## src/rtl/sbox_pkg.sv

```systemverilog
// Shared types and constants for the s-box arbiter slice.
package sbox_pkg;

   localparam int unsigned SBOX_LATENCY_DEFAULT = 8;
   localparam int unsigned TAG_W_MAX            = 3;

   typedef struct packed {
      logic [TAG_W_MAX-1:0] tag;
      logic [7:0]           data;
   } sbox_res_t;

   function automatic int unsigned clog2_req(input int unsigned n);
      return (n <= 1) ? 1 : $clog2(n);
   endfunction

endpackage

```

## src/rtl/sbox_result_fifo.sv

```systemverilog
// Synchronous result FIFO; push and pop may share a cycle, written data appears the next cycle.
module sbox_result_fifo
   import sbox_pkg::*;
#(
   parameter int unsigned  Depth = 16,
   localparam int unsigned PtrW  = $clog2(Depth),
   localparam int unsigned CntW  = PtrW + 1
) (
   input  logic            clk_i,
   input  logic            rst_ni,
   input  logic            push_i,
   input  sbox_res_t       wdata_i,
   input  logic            pop_i,
   output sbox_res_t       rdata_o,
   output logic            empty_o,
   output logic [CntW-1:0] count_o
);

   sbox_res_t       mem_q [Depth];
   logic [PtrW-1:0] wr_q, rd_q;
   logic [CntW-1:0] cnt_q;
   logic            do_pop;

   assign do_pop  = pop_i && (cnt_q != '0);
   assign empty_o = (cnt_q == '0);
   assign count_o = cnt_q;
   assign rdata_o = mem_q[rd_q];

   always_ff @(posedge clk_i) begin
      if (!rst_ni) begin
         wr_q  <= '0;
         rd_q  <= '0;
         cnt_q <= '0;
      end else begin
         if (push_i) wr_q <= wr_q + 1'b1;
         if (do_pop) rd_q <= rd_q + 1'b1;
         cnt_q <= cnt_q + CntW'(push_i) - CntW'(do_pop);
      end
   end

   always_ff @(posedge clk_i) begin
      if (push_i) mem_q[wr_q] <= wdata_i;
   end

   a_no_overflow: assert property (@(posedge clk_i) disable iff (!rst_ni)
      !(push_i && (cnt_q == CntW'(Depth))));

endmodule

```

## src/rtl/sbox_arbiter.sv

```systemverilog
// Shares one pipelined s-box among NUM_REQ requesters behind a credit-guarded result FIFO.
// Define SBOX_ARB_FIXED_PRIORITY_EN for lowest-index-wins instead of round robin.
module sbox_arbiter
   import sbox_pkg::*;
#(
   parameter int unsigned  NUM_REQ      = 4,
   parameter int unsigned  SBOX_LATENCY = SBOX_LATENCY_DEFAULT,
   parameter int unsigned  FIFO_DEPTH   = 16,
   localparam int unsigned TagW         = clog2_req(NUM_REQ),
   localparam int unsigned UsedW        = $clog2(FIFO_DEPTH + 1)
) (
   input  logic                 clk,
   input  logic                 rst_n,
   input  logic [NUM_REQ-1:0]   req_valid,
   input  logic [8*NUM_REQ-1:0] req_data,
   output logic [NUM_REQ-1:0]   req_ready,
   output logic                 out_valid,
   output logic [7:0]           out_data,
   output logic [TagW-1:0]      out_id,
   input  logic                 out_ready,
   output logic [7:0]           sbox_idata,
   output logic                 sbox_ivalid,
   output logic                 sbox_oready,
   input  logic [7:0]           sbox_odata
);

   logic                    run_q;
   logic [7:0]              sbox_idata_q;
   logic                    iss_vld_q;
   logic [TagW-1:0]         iss_tag_q;
   logic [SBOX_LATENCY-1:0] pipe_vld_q;
   logic [TagW-1:0]         pipe_tag_q [SBOX_LATENCY];
   logic                    cap_vld_q;
   logic [TagW-1:0]         cap_tag_q;
   logic [7:0]              cap_data_q;
   logic [UsedW-1:0]        used_q, used_d;
   logic                    can_issue, accept, pop;
   logic                    grant_vld;
   logic [TagW-1:0]         grant_idx, cand;
   logic [7:0]              grant_data;
   sbox_res_t               fifo_wdata, fifo_rdata;
   logic                    fifo_empty;
   logic [$clog2(FIFO_DEPTH):0] fifo_cnt;
   logic                    unused_tag;

   // Credit covers every byte between issue and pop, so the FIFO can never overflow.
   assign can_issue = run_q && (used_q < UsedW'(FIFO_DEPTH));
   assign accept    = grant_vld;
   assign pop       = out_valid && out_ready;
   assign used_d    = used_q + UsedW'(accept) - UsedW'(pop);

`ifndef SBOX_ARB_FIXED_PRIORITY_EN
   logic [TagW-1:0] rr_q, rr_d;

   always_comb begin
      rr_d = rr_q;
      if (accept) rr_d = (grant_idx == TagW'(NUM_REQ - 1)) ? '0 : grant_idx + 1'b1;
   end

   always_ff @(posedge clk) begin
      if (!rst_n) rr_q <= '0;
      else        rr_q <= rr_d;
   end
`endif

   always_comb begin
      grant_vld = 1'b0;
      grant_idx = '0;
      cand      = '0;
      for (int unsigned i = 0; i < NUM_REQ; i++) begin
`ifdef SBOX_ARB_FIXED_PRIORITY_EN
         cand = TagW'(i);
`else
         cand = TagW'((32'(rr_q) + i) % NUM_REQ);
`endif
         if (!grant_vld && req_valid[cand]) begin
            grant_vld = 1'b1;
            grant_idx = cand;
         end
      end
      grant_vld = grant_vld && can_issue;
   end

   always_comb begin
      req_ready  = '0;
      grant_data = '0;
      for (int unsigned i = 0; i < NUM_REQ; i++) begin
         if (TagW'(i) == grant_idx) grant_data = req_data[8*i +: 8];
      end
      if (grant_vld) req_ready[grant_idx] = 1'b1;
   end

   always_ff @(posedge clk) begin
      if (!rst_n) begin
         run_q        <= 1'b0;
         sbox_idata_q <= '0;
         iss_vld_q    <= 1'b0;
         iss_tag_q    <= '0;
         pipe_vld_q   <= '0;
         cap_vld_q    <= 1'b0;
         cap_tag_q    <= '0;
         cap_data_q   <= '0;
         used_q       <= '0;
      end else begin
         run_q     <= 1'b1;
         iss_vld_q <= accept;
         if (accept) begin
            sbox_idata_q <= grant_data;
            iss_tag_q    <= grant_idx;
         end
         pipe_vld_q[0] <= iss_vld_q;
         for (int unsigned i = 1; i < SBOX_LATENCY; i++) pipe_vld_q[i] <= pipe_vld_q[i-1];
         cap_vld_q  <= pipe_vld_q[SBOX_LATENCY-1];
         cap_tag_q  <= pipe_tag_q[SBOX_LATENCY-1];
         cap_data_q <= sbox_odata;
         used_q     <= used_d;
      end
   end

   // Tags are qualified by the valid bits, so they need no reset.
   always_ff @(posedge clk) begin
      pipe_tag_q[0] <= iss_tag_q;
      for (int unsigned i = 1; i < SBOX_LATENCY; i++) pipe_tag_q[i] <= pipe_tag_q[i-1];
   end

   always_comb begin
      fifo_wdata      = '0;
      fifo_wdata.tag  = TAG_W_MAX'(cap_tag_q);
      fifo_wdata.data = cap_data_q;
   end

   sbox_result_fifo #(
      .Depth (FIFO_DEPTH)
   ) u_fifo (
      .clk_i   (clk),
      .rst_ni  (rst_n),
      .push_i  (cap_vld_q),
      .wdata_i (fifo_wdata),
      .pop_i   (pop),
      .rdata_o (fifo_rdata),
      .empty_o (fifo_empty),
      .count_o (fifo_cnt)
   );

   assign out_valid   = !fifo_empty;
   assign out_data    = out_valid ? fifo_rdata.data : '0;
   assign out_id      = out_valid ? fifo_rdata.tag[TagW-1:0] : '0;
   assign unused_tag  = ^fifo_rdata.tag;
   assign sbox_idata  = sbox_idata_q;
   assign sbox_ivalid = run_q;
   assign sbox_oready = run_q;

   a_credit: assert property (@(posedge clk) disable iff (!rst_n)
      int'(fifo_cnt) <= int'(used_q));

endmodule

```

## config.mk

```make
export PLATFORM = asap7
export DESIGN_NAME = sbox_arbiter
export DESIGN_NICKNAME = d
export VERILOG_FILES = /design/src/rtl/sbox_pkg.sv /design/src/rtl/sbox_result_fifo.sv /design/src/rtl/sbox_arbiter.sv
export SDC_FILE = /design/constraint.sdc
export NUM_CORES = 1
export LEC_CHECK = 0
export BUFFER_PORTS_ARGS = -buffer_cell BUFx4_ASAP7_75t_R
export CAP_MARGIN = 30
export CORE_AREA = 1 1 24.6 24.8
export CORNER = TC
export CTS_CLUSTER_DIAMETER = 25
export CTS_CLUSTER_SIZE = 28
export DETAILED_ROUTE_END_ITERATION = 8
export DIE_AREA = 0 0 25.6 25.8
export GPL_ROUTABILITY_DRIVEN = 0
export PLACE_DENSITY = 0.46
export RECOVER_POWER = 100
export SLEW_MARGIN = 40
export SYNTH_ARGS = -nofsm -noshare
export SYNTH_HDL_FRONTEND = slang
export SYNTH_HIERARCHICAL = 1
export SYNTH_MINIMUM_KEEP_SIZE = 0
export SYNTH_SLANG_ARGS = --single-unit
```

## constraint.sdc

```tcl
# times in ps, capacitances in fF
create_clock -name clk -period 380 [get_ports clk]
set_input_delay 19 -clock clk [delete_from_list [all_inputs] [get_ports clk]]
set_output_delay 19 -clock clk [all_outputs]
set_load 2 [all_outputs]
```

==> Word-level counts from Yosys, hierarchy flattened <==
Memory sizes are Yosys's and may differ from the RTL's. A register that Yosys moved wholly into a read port is not among the register bits.
Index checks and enable logic that the tools add are counted.
{ "word_totals": {"n_memories": 2, "mem_bits_rw": 176, "output_inout_bits": 25, "inputBits": 47, "regBits": 49, "word_cells": 82} }
{ "op_classes": {"reduce_logical": 16, "mux": 31, "add_sub_neg": 10, "eq_ne": 4, "magnitude_cmp": 7} }
{ "memory_table": {"columns": ["memory", "depth", "word_bits", "rd", "rd_ports_with_merged_regs", "wr", "line", "text"], "rows": [
  ["u_fifo.mem_q", 16, 10, 1, 1, 1, "sbox_result_fifo.sv:19", "sbox_res_t mem_q [Depth];"],
  ["pipe_tag_q", 8, 2, 8, 1, 8, "sbox_arbiter.sv:32", "logic [TagW-1:0] pipe_tag_q [SBOX_LATENCY];"]
]} }
{ "op_table": {"columns": ["cell", "n"], "rows": [
  ["8-bit 2-to-1 mux", 5],
  ["2-bit by 3-bit < comparator with 1-bit output, second input constant", 5],
  ["1-bit 2-to-1 mux", 12],
  ["2-bit 2-to-1 mux", 6],
  ["4-bit 2-to-1 mux", 3],
  ["5-bit by 1-bit adder with 5-bit output", 2],
  ["5-bit by 1-bit subtractor with 5-bit output", 2],
  ["4-bit by 1-bit adder with 4-bit output, second input constant", 2],
  ["1-bit binary-select mux with 2-bit select", 4],
  ["1-bit logical AND", 8],
  ["1-bit logical NOT", 5],
  ["5-bit logical NOT", 1],
  ["5-bit < comparator, second input constant", 1],
  ["5-bit nonzero test", 1],
  ["2-bit by 1-bit adder with 2-bit output, second input constant", 2],
  ["2-bit adder, second input constant", 2],
  ["2-bit equality test, first input constant", 2],
  ["1-bit demux with 2-bit select", 1],
  ["1-bit by 2-bit equality test with 1-bit output, first input constant", 1],
  ["2-bit equality test, second input constant", 1],
  ["2-bit by 1-bit greater-or-equal comparator with 1-bit output, second input constant", 1],
  ["2-bit logical NOT", 1]
]} }

==> Logic depth before layout (Yosys ltp) <==
Gate-level depths: netlist (run 1).
{ "depth": {"ltp_word": 17, "depth_mapped": 13, "mapped_depth_nobuf": 11} }

==> By module <==
The synthesis (run 1) kept the hierarchy.
{ "by_module_without_submodules": {"columns": ["mod", "cells_per_inst", "seq_area_each_um2", "n_inst", "area_each_um2"], "rows": [
  ["sbox_result_fifo", 1011, 56.279, 1, 132.955],
  ["sbox_arbiter", 236, 15.746, 1, 32.251]
]} }

==> Worst setup path after synthesis (run 1) <==
Ideal clock, no wire load.
{ "synth_timing": {"kind": "register to register", "from": "register u_fifo.cnt_q[1], in the netlist u_fifo/count_o[1]", "to": "register u_fifo.cnt_q[4], in the netlist u_fifo/count_o[4]", "synth_period_minus_slack_ps": 407.0, "arrival_time_ps": 389.6, "stages_incl_launch_ff": 13, "path_slack_ps": -27.0, "setup_ps": 17.4, "path_buffers": 1, "t_required_ps": 362.6, "path_cell_list": "DFFHQNx1 AND5x2 INVx1 AND2x2 NAND2x1 OR2x2 BUFx2 AOI21x1 FAx1 NOR2x1 AO32x1 XNOR2x2 AND2x2"} }
{ "synth_via": {"elab_chain_len": 5, "elab_cells_between_ends": 7, "cone_classes": "add/sub: 2; reduce/logical: 5"} }
{ "synth_rtl": {"columns": ["element", "line", "text"], "rows": [
  ["start, declared", "sbox_result_fifo.sv:21", "logic [CntW-1:0] cnt_q;"],
  ["start signal, assigned", "sbox_result_fifo.sv:37", "cnt_q <= cnt_q + CntW'(push_i) - CntW'(do_pop);"],
  ["5-bit logical NOT", "sbox_result_fifo.sv:25", "assign empty_o = (cnt_q == '0);"],
  ["via fifo_empty", "sbox_arbiter.sv:42", "logic fifo_empty;"],
  ["1-bit logical NOT", "sbox_arbiter.sv:145", "assign out_valid = !fifo_empty;"],
  ["1-bit logical AND", "sbox_arbiter.sv:49", "assign pop = out_valid && out_ready;"],
  ["via pop", "sbox_arbiter.sv:37", "logic can_issue, accept, pop;"],
  ["1-bit logical AND", "sbox_result_fifo.sv:24", "assign do_pop = pop_i && (cnt_q != '0);"],
  ["5-bit by 1-bit subtractor with 5-bit output", "sbox_result_fifo.sv:37", null]
]} }
The timed path passes the listed nets, and every way through them passes these cells.
A chain may end at the register's enable or synchronous reset.

==> results of run 1 <==
final timing paths:
path                      from           endpoint  slack (ps)
max reg2reg  u_fifo/count_o[4]  u_fifo/count_o[4]           9
min reg2reg   pipe_tag_q[3][1]   pipe_tag_q[4][1]          37
min               req_data[22]      sbox_idata[6]           6
max                  flip-flop        out_data[7]         -13
final cells by class:
cell class	instances	area (sq um)	share of cell area
inverters	135	5.934	0.03467
well taps	174	5.074	0.02964
clock buffers	16	3.951	0.02309
repair buffers	165	16.62	0.09711
multi-input cells	706	71.73	0.4191
clock inverters	1	0.4374	0.002556
flip-flops and latches	231	67.40	0.3938
worst max-delay path: stages (launching register included):
cell and delay (ps):
DFFHQNx3 71, BUFx12f 25, BUFx12f 27, NAND2x1 9, OA211x2 36, OA33x2 46
AND2x4 23, AND2x2 18, BUFx4 26
cells in the final DEF (no fill, tap or decap), drive strengths merged:
cell	instances
AND2	52
AND3	28
AND4	12
AND5	1
AO21	46
AO22	5
AO221	8
AO32	1
AOI21	4
AOI221	1
BUF	181
CKINVDC	1
DFFHQN	231
FA	2
INV	135
NAND2	222
NAND3	1
NOR2	38
NOR3	1
OA21	132
OA211	84
OA22	2
OA33	20
OAI21	3
OAI22	2
OR2	4
OR3	6
OR4	13
OR5	4
XNOR2	10
XOR2	4
metal layers:
metal,up-vias,routed length (um),global-route usage
M5,0,41,0.008304
M4,26,227,0.01527
M7,-,0,0
M6,0,0,0
M2,5447,1545,0.1517
M1,4016,-,-
M3,365,1547,0.1169
flip-flops by register name, summed over array words and instances (netlist names), named ones only:
name,cells
cap_data_q,8
cap_tag_q,2
cap_vld_q,1
iss_tag_q,2
iss_vld_q,1
pipe_tag_q,16
pipe_vld_q,8
rr_q,2
sbox_idata,8
sbox_ivalid,1
u_fifo/count_o,5
u_fifo/mem_q,160
u_fifo/rd_q,4
u_fifo/wr_q,4
used_q,5
power groups by stage:
stage	registers [uW]	clock network, uW	logic [uW]
finish	811	473	686
global route	812	503	717
CTS	813	483	689
detailed placement	841	0	651
global placement	841	0	650
floorplan	842	0	524
metrics by stage:
step / setup TNS, ps / cells
finish: -71.31 / 1428
global route: -152.2 / 1428
CTS: -77.56 / 1427
detailed placement: 0 / 1347
global placement: 0 / 1347
floorplan: 0 / 1168
timing repair:
action | 4_1_cts | 5_1_grt
setup buffers | 6 | 0
endpoints found under the setup margin | 10 | 11
hold endpoints to repair | 28 | 0
cloned | 5 | 1
gates resized for setup | 42 | 7
hold buffers | 52 | 0
pin swaps | 3 | 3
==> impl_results.md, run 1 <==
- Status: complete, but fails checks
- Failing checks: setup timing
- PwrDens: 11510 nW/um^2
- Leak Pwr: 0.1759 uW
- Crit end category: output pin
- Cell Area, Synth: 155.0 sq um
- CTS buffer count: 12
- Max-cap violations: 0
- Max Buffers Root-to-Sink: 3
- Core area: 553.0 sq um
- Class of the worst hold path: primary input to flip-flop
- GR Overflow Total: 0
- Nets: 1300
- Hold path cells: 4
- Post-route clock skew: 6.890 ps
- Seq pwr share: 0.412
- Via-to-Cell Ratio: 6.901
- Final worst-path cycle share: 1.035
- Clock group share of total power: 0.240
- Max_slew headroom: 0.3588
- Net switching power: 563.3 uW
- Iteration-0 DRC Markers: roughly 230
- Syn Area/Cell: between 0.1 and 0.15 sq um
- Fraction of layout instances using a drive strength above 1: 0.3955
- Worst-path fanout max: 9
- Clock Sink Count: roughly 230
- Worst setup SP type: flip-flop
- Fin worst setup slack: -13.44 ps
- VDD IR max: 3.913 mV
- Critical path class: flip-flop to output pin
- Fin util: 0.3095
- Worst Path Required: 361 ps
- Maximum clock rate: roughly 2500 MHz
- Post-DP HPWL: 2030 um
- Net Sw Frac: 0.2860
- Final Max Tran Viols: 0
- Die Span X: roughly 26 um
- Post-place setup slack: 8.526 ps
- Comb pwr share: 0.348
- Antenna Cells: 0
- Final setup vio count: 10
- Largest net degree at the start of global routing: 41
- CP Data Arrival Time: 374 ps
- Final Hold Slack: around 5.7 ps
- FILL cells: 2492
- First-pass GRT wire length: 5031 um
- Synth Warn #: 33
- Period minus WS final: between 300 and 400 ps
- Insertion delay to the later sink of the worst-skew pair: ~80 ps
- # DRC: 0
- Std cell rows: a little under 90
- Pwr Total: 1970 uW
- Slew @ Worst Pin: 205.2 ps
- Vias in the first global route: 8947
- Final instance area: about 170 sq um
- Final number of hold-violating endpoints: 0
- Final wirelength: 3361 um
- Number of I/O pins: approximately 70
- Worst-path clk slew: 22 ps
- Via count: 9854
- Initial Util: 0.2802
- Wirelength per Cell: roughly 2.4 um
- Pint: between 1000 and 1500 uW
- Die area: 660.5 sq um
- Clock root cell: BUFx8
- Placed cell area: roughly 160 sq um
- RSZ-0062 raised after global routing: yes
- CTS tree: done
- Synthesis-to-layout area growth: 10.45%
- DRT antenna net count: 0
- Cells after Synth: 1169
- R2R cell count: 11
- DIE HEIGHT: 25.80 um
- CTS H-tree lvls: 1
- Initial DRT Pass Iterations: 4
- Gr usage total: 0.06005
- IO buf count: 71
No activity file was read; power rests on OpenSTA's default activity.
==> inputs of run 2 (changes only) <==
--- a/config.mk
+++ b/config.mk
@@ -5,16 +5,17 @@
 export SDC_FILE = /design/constraint.sdc
 export NUM_CORES = 1
 export LEC_CHECK = 0
+export ABC_AREA = 1
 export BUFFER_PORTS_ARGS = -buffer_cell BUFx4_ASAP7_75t_R
 export CAP_MARGIN = 30
-export CORE_AREA = 1 1 24.6 24.8
+export CORE_AREA = 1 1 24.9 25.1
 export CORNER = TC
 export CTS_CLUSTER_DIAMETER = 25
 export CTS_CLUSTER_SIZE = 28
 export DETAILED_ROUTE_END_ITERATION = 8
-export DIE_AREA = 0 0 25.6 25.8
+export DIE_AREA = 0 0 25.9 26.1
 export GPL_ROUTABILITY_DRIVEN = 0
-export PLACE_DENSITY = 0.46
+export PLACE_DENSITY = 0.45
 export RECOVER_POWER = 100
 export SLEW_MARGIN = 40
 export SYNTH_ARGS = -nofsm -noshare
==> run 2 against run 1 <==
  * The run still ends with setup timing unresolved
  * Cell count is 7.0% higher
  * Via count is 6.3% higher
  * Synthesized cell count is 5.3% higher
  * Global-route usage is 0.62 points higher
  * Highest routed layer unchanged
  * Total power is 39% higher
==> impl_results.md, run 2 <==
- Status: complete, but fails checks (unchanged)
- Failing checks: setup timing (unchanged)
- Die Span X: 25.90 um (was 25.60 um)
- Number of I/O pins: 72 (unchanged)
- Synth Warn #: 33 (unchanged)
- Worst Path Buf+Inv: 5 (was 3)
- Biggest regs: u_fifo/mem_q (160), pipe_tag_q (16) (unchanged)
- Period minus WS final: 388.9 ps (was 393.4 ps)
- Setup tns final: -54.04 ps (was -71.31 ps)
- Fin worst setup slack: -8.893 ps (was -13.44 ps)
- GR Overflow Total: 0 (unchanged)
- Reg with most FFs: u_fifo/mem_q (unchanged)
- Maximum clock rate: 2571 MHz (was 2542 MHz)
- Final Max Tran Viols: 0 (unchanged)
- Worst-path clk slew: 19 ps (was 22 ps)
- Most frequent CP cell: BUFx6f (was BUFx12f)
- RSZ-0062 raised after global routing: yes (unchanged)
- Via-to-Cell Ratio: 6.858 (was 6.901)
- Commonest non-fill, non-tap cells in the layout: AO21x1, DFFHQNx1, NOR2x1, INVx1, BUFx2 (was DFFHQNx1, NAND2x1, INVx1, OA21x2, OA211x2)
- Gr usage total: 0.06626 (was 0.06005)
- Core area: 567.1 sq um (was 553.0 sq um)
- Max Buffers Root-to-Sink: 3 (unchanged)
- Worst stage delay on the critical path: 60 ps (was 71 ps)
- Worst-path fanout max: 6 (was 9)
- Final worst-path cycle share: 1.023 (was 1.035)
- Post-route clock skew: 6.751 ps (was 6.890 ps)
- First-pass GRT wire length: 5591 um (was 5031 um)
- Slowest cell on crit path: DFFHQNx1 (was DFFHQNx3)
- CTS buffer count: 12 (unchanged)
- Initial Util: 0.2810 (was 0.2802)
- Post-DP HPWL: 2169 um (was 2030 um)
- Cell Chain, Critical Path: BUFx6f > BUFx6f > AND2x4 > OAI21x1 > NAND2x1 > NOR2x1 > INVx1 > AOI21x1 > BUFx6f > NAND2x2 > NOR2x2 > BUFx6f (was BUFx12f > BUFx12f > NAND2x1 > OA211x2 > OA33x2 > AND2x4 > AND2x2 > BUFx4)
- Final wirelength: 3770 um (was 3361 um)
- Slew @ Worst Pin: 224.9 ps (was 205.2 ps)
- Fraction of layout instances using a drive strength above 1: 0.2286 (was 0.3955)
- Fin util: 0.3197 (was 0.3095)
- Final setup vio count: 12 (was 10)
- Antenna Cells: 0 (unchanged)
- Cells after Synth: 1231 (was 1169)
- Clock Sink Count: 231 (unchanged)
- Max_slew headroom: 0.2973 (was 0.3588)
- Iteration-0 DRC Markers: 193 (was 232)
- Cell Area, Synth: 159.3 sq um (was 155.0 sq um)
- IO buf count: 71 (unchanged)
- Max reg flops: 160 (unchanged)
- Largest net degree at the start of global routing: 34 (was 41)
- DRT antenna net count: 0 (unchanged)
- VDD IR max: 4.158 mV (was 3.913 mV)
- PwrDens: 15080 nW/um^2 (was 11510 nW/um^2)
- FILL cells: 2573 (was 2492)
- Std cell rows: 88 (was 87)
- Crit end category: output pin (unchanged)
- Via count: 10480 (was 9854)
- Worst setup SP type: flip-flop (unchanged)
- Worst Path Required: 361 ps (about the same)
- Cell family with most CP delay: buffers and inverters (was compound AO/OA/AOI/OAI gates)
- DIE HEIGHT: 26.10 um (was 25.80 um)
- Initial DRT Pass Iterations: 6 (was 4)
- Nets: 1399 (was 1300)
- Leak Pwr: 0.1704 uW (was 0.1759 uW)
- Clock root cell: BUFx8 (unchanged)
- Max-cap violations: 0 (unchanged)
- CP Data Arrival Time: 370 ps (was 374 ps)
- Insertion delay to the later sink of the worst-skew pair: 81 ps (was 80 ps)
- CTS H-tree lvls: 1 (unchanged)
- Final number of hold-violating endpoints: 0 (unchanged)
- Most common cell after layout, fill and taps aside: AO21x1 (was DFFHQNx1)
- CTS tree: done (unchanged)
- Syn Area/Cell: 0.1294 sq um (was 0.1326 sq um)
- Die area: 676.0 sq um (was 660.5 sq um)
- Critical path class: flip-flop to output pin (unchanged)
- Wirelength per Cell: 2.467 um (was 2.354 um)
- Synthesis-to-layout area growth: 13.79% (was 10.45%)
- # DRC: 0 (unchanged)
- Vias in the first global route: 9661 (was 8947)
- Class of the worst hold path: primary input to flip-flop (unchanged)
run 2: path summary, 6_finish.rpt:
check / startpoint / to / slack [ps] / cells past startpoint
max: rr_q[0] / req_ready[1] / -9 / 12
min: req_data[16] / sbox_idata[0] / 8 / 6
max reg2reg: rr_q[0] / used_q[2] / 9 / 13
min reg2reg: pipe_tag_q[6][0] / pipe_tag_q[7][0] / 35 / 1
run 2: stage by stage:
| stage | total power, uW | hold WS [ps] | worst slack (ps) | cell area (sq um) | instances |
|---|---|---|---|---|---|
| after floorplan | 1843 | 8.394 | -3.756 | 159.4 | 1230 |
| after global placement | 2010 | 42.42 | 17.54 | 165.8 | 1409 |
| after detailed placement | 2008 | 42.68 | 14.72 | 165.8 | 1409 |
| after CTS | 2688 | 1.452 | -16.01 | 180.7 | 1521 |
| after global routing | 2832 | 3.369 | -27.55 | 181.3 | 1528 |
| final | 2734 | 7.573 | -8.893 | 181.3 | 1528 |
run 2: timing repair:
action	in CTS	in global routing
endpoints found under the setup margin	14	24
setup buffers	23	5
pin swaps	23	26
cloned	13	2
resized for setup	60	38
hold buffers	60	0
endpoints found under the hold margin	33	0
run 2: worst register-to-register path, stage delays in order, from the launching register on:
cell      delay (ps)
DFFHQNx1          61
BUFx6f            26
BUFx6f            20
AND2x4            20
NOR2x1            15
NAND2x2           23
OAI21x1           18
XOR2x2            42
NOR2x2            14
FAx1              34
AND2x2            31
NOR2x1            15
AOI21x1           14
OA21x2            26
run 2: where the power goes:
part | switching [uW] | internal [uW]
Clock | 248 | 219
Sequential | 46.0 | 831
Combinational | 721 | 669
Total | 1020 | 1720
run 2: layer usage:
layer,vias up,global-route usage,wire length [um]
M5,0,0.01023,109
M3,345,0.1318,1753
M6,0,0,0
M4,81,0.01318,175
M2,5797,0.1659,1731
M1,4256,-,-
M7,-,0,0
run 2: final cells by class:
| cell class | instances | area, sq um | area share |
|---|---|---|---|
| clock buffer | 15 | 3.878 | 0.02139 |
| sequential | 231 | 67.39 | 0.3717 |
| timing repair buffer | 200 | 21.87 | 0.1206 |
| clock inverter | 1 | 0.4374 | 0.002413 |
| tap | 176 | 5.132 | 0.02831 |
| inverter | 83 | 3.864 | 0.02131 |
| multi-input combinational | 822 | 78.73 | 0.4343 |
==> inputs of run 3 (changes only) <==
--- a/config.mk
+++ b/config.mk
@@ -15,7 +15,7 @@
 export DETAILED_ROUTE_END_ITERATION = 8
 export DIE_AREA = 0 0 25.9 26.1
 export GPL_ROUTABILITY_DRIVEN = 0
-export PLACE_DENSITY = 0.45
+export PLACE_DENSITY = 0.44
 export RECOVER_POWER = 100
 export SLEW_MARGIN = 40
 export SYNTH_ARGS = -nofsm -noshare
==> constraint.sdc (replaced) <==
# times in ps, capacitances in fF
create_clock -name clk -period 460 [get_ports clk]
set_input_delay 23 -clock clk [delete_from_list [all_inputs] [get_ports clk]]
set_output_delay 23 -clock clk [all_outputs]
set_load 2 [all_outputs]
==> run 3 against run 2 <==
  * The flow now finishes without violations
  * Sequential power decreased by 18%
  * Critical path depth decreased by 3
  * Clock skew increased by 1.9 ps
  * Register-to-register slack improved by 19 ps
  * Largest cell class unchanged
  * Largest power group unchanged
==> impl_results.md, run 3 (synthesis gave the netlist of run 2 again) <==
- R2R cell count: 14 (was 13)
- R2r setup slk: 29 ps (was 9 ps)
- Crit end category: output pin (unchanged)
- Post-DP HPWL: 2180 um (was 2169 um)
- WL M2: 1653 um (was 1731 um)
- Biggest regs: u_fifo/mem_q (160), pipe_tag_q (16) (unchanged)
- Max_slew headroom: 0.3212 (was 0.2973)
- CTS buffer count: 12 (unchanged)
- Final number of hold-violating endpoints: 0 (unchanged)
- Number of I/O pins: 72 (unchanged)
- Vias in the first global route: 9554 (was 9661)
- Dpl cells: 1397 (was 1409)
- Fraction of layout instances using a drive strength above 1: 0.1896 (was 0.2286)
- Hold path cells: 4 (was 6)
- Largest net degree at the start of global routing: 77 (was 34)
- Net Sw Frac: 0.3777 (was 0.3712)
- Reg with most FFs: u_fifo/mem_q (unchanged)
- Clock root cell: BUFx8 (unchanged)
- # DRC: 0 (unchanged)
- Final Max Tran Viols: 0 (unchanged)
- Fin cells: 1479 (was 1528)
- Antenna Cells: 0 (unchanged)
- Worst-path clk slew: 18 ps (was 19 ps)
- Initial DRT Pass Iterations: 4 (was 6)
- Nets: 1349 (was 1399)
- Worst setup SP type: flip-flop (unchanged)
- Worst-path fanout max: 24 (was 6)
- Hold Startpoint: sbox_odata[2] (was req_data[16])
- VDD IR max: 5.228 mV (was 4.158 mV)
- Synthesis-to-layout area growth: 8.355% (was 13.79%)
- DIE HEIGHT: 26.10 um (unchanged)
- Max Buffers Root-to-Sink: 3 (unchanged)
- Pint: 1266 uW (was 1719 uW)
- Slew @ Worst Pin: 217.2 ps (was 224.9 ps)
- R2r endpoint: u_fifo/count_o[4] (was used_q[2])
- Final wirelength: 3444 um (was 3770 um)
- Comb pwr share: 0.454 (was 0.509)
- Iteration-0 DRC Markers: 129 (was 193)
- Maximum clock rate: 2283 MHz
- Clock group share of total power: 0.191 (was 0.171)
- Seq pwr share: 0.355 (was 0.321)
- RSZ-0062 raised after global routing: no (was yes)
- Via count: 10120 (was 10480)
- Post-route clock skew: 8.677 ps (was 6.751 ps)
- Clock Sink Count: 231 (unchanged)
- Sink of the worst hold path: cap_data_q[2] (was sbox_idata[0])
- CP Data Arrival Time: 415 ps (was 370 ps)
- Std cell rows: 88 (unchanged)
- Max-cap violations: 0 (unchanged)
- Wirelength per Cell: 2.329 um (was 2.467 um)
- Detail Route M4 WL: 169 um (was 175 um)
- Max reg flops: 160 (unchanged)
- CTS H-tree lvls: 1 (unchanged)
- Leak Pwr: 0.1536 uW (was 0.1704 uW)
- Status: completed (was complete, but fails checks)
- IO buf count: 71 (unchanged)
- Period minus WS final: 437.9 ps
- Die area: 676.0 sq um (unchanged)
- Insertion delay to the later sink of the worst-skew pair: 82 ps (was 81 ps)
- Die Span X: 25.90 um (unchanged)
- Most common cell after layout, fill and taps aside: AO21x1 (unchanged)
- Via-to-Cell Ratio: 6.842 (was 6.858)
- Critical R2R Launch: u_fifo/count_o[1] (was rr_q[0])
- Class of the worst hold path: primary input to flip-flop (unchanged)
- Commonest non-fill, non-tap cells in the layout: AO21x1, DFFHQNx1, NOR2x1, INVx1, BUFx4 (was AO21x1, DFFHQNx1, NOR2x1, INVx1, BUFx2)
- Worst Path Required: 437 ps (was 361 ps)
- Final worst-path cycle share: 0.9520
- Critical path class: flip-flop to output pin (unchanged)
- Core area: 567.1 sq um (unchanged)
- CTS tree: done (unchanged)
- Gr usage total: 0.06099 (was 0.06626)
- Setup tns final: 0 ps (was -54.04 ps)
- First-pass GRT wire length: 5255 um (was 5591 um)
- Final setup vio count: 0 (was 12)
- GR Overflow Total: 0 (unchanged)
- Net switching power: 768.3 uW (was 1015 uW)
- DRT antenna net count: 0 (unchanged)
- DR WL M3: 1524 um (was 1753 um)
- Initial Util: 0.2810 (unchanged)
- PwrDens: 11780 nW/um^2 (was 15080 nW/um^2)
==> run 3: metrics by stage <==
stage | instance area, sq um | hold WS [ps] | setup slack [ps] | power (uW) | util
floorplan | 159.3 | 12.39 | 56.28 | 1520 | -
global placement | 164.3 | 42.42 | 34.89 | 1628 | 0.2898
detailed placement | 164.3 | 42.67 | 30.88 | 1627 | 0.2898
CTS | 173.3 | 0.5266 | 0.4544 | 2048 | 0.3056
global route | 172.6 | 0.0001943 | 3.765 | 2116 | 0.3044
finish | 172.6 | 4.781 | 22.07 | 2034 | 0.3044
==> run 3: final cells by class <==
| cell class | instances | area (sq um) |
|---|---|---|
| fillers | 2576 | 394.5 |
| multi-input cells | 822 | 78.09 |
| flip-flops and latches | 231 | 67.37 |
| repair buffers | 150 | 13.85 |
| well taps | 176 | 5.132 |
| clock buffers | 16 | 3.951 |
| inverters | 83 | 3.805 |
| clock inverters | 1 | 0.4374 |
==> run 3: worst max path at each step <==
stage	from	to	slack, ps	cells past startpoint
after floorplan	u_fifo/count_o[1]	u_fifo/count_o[4]	56	14
after global placement	u_fifo/count_o[1]	u_fifo/count_o[4]	35	14
after detailed placement	u_fifo/count_o[1]	u_fifo/count_o[4]	31	14
after CTS	rr_q[0]	req_ready[2]	0.5	11
after global routing	rr_q[0]	req_ready[2]	4	11
final	flip-flop	out_data[6]	22	9
==> run 3: critical path, stage by stage (launching register included) <==
cell      delay, ps
DFFHQNx2         66
INVx2            58
BUFx3            55
AO21x1           24
AO21x1           16
AO21x1           18
AO21x1           25
OAI21x1          16
AND2x2           24
BUFx4            27
==> run 3: timing repair <==
action                                  4_1_cts  5_1_grt
setup buffers                                 4        3
resized for setup                             4        4
hold buffers                                 55        1
endpoints found under the setup margin        4        4
pin swaps                                     2        2
endpoints found under the hold margin        32        1
==> run 3: power groups by stage <==
stage	Sequential, uW	Clock [uW]	Combinational [uW]
after floorplan	742	0	778
after global placement	747	0	882
after detailed placement	747	0	881
after CTS	724	398	926
after global routing	725	415	976
final	722	388	924
==> run 3: layer usage <==
metal	vias to the layer above	GRT usage
M1	4156	-
M2	5515	0.1601
M3	363	0.1151
M4	83	0.01067
M5	2	0.01083
M6	0	0
M7	-	0
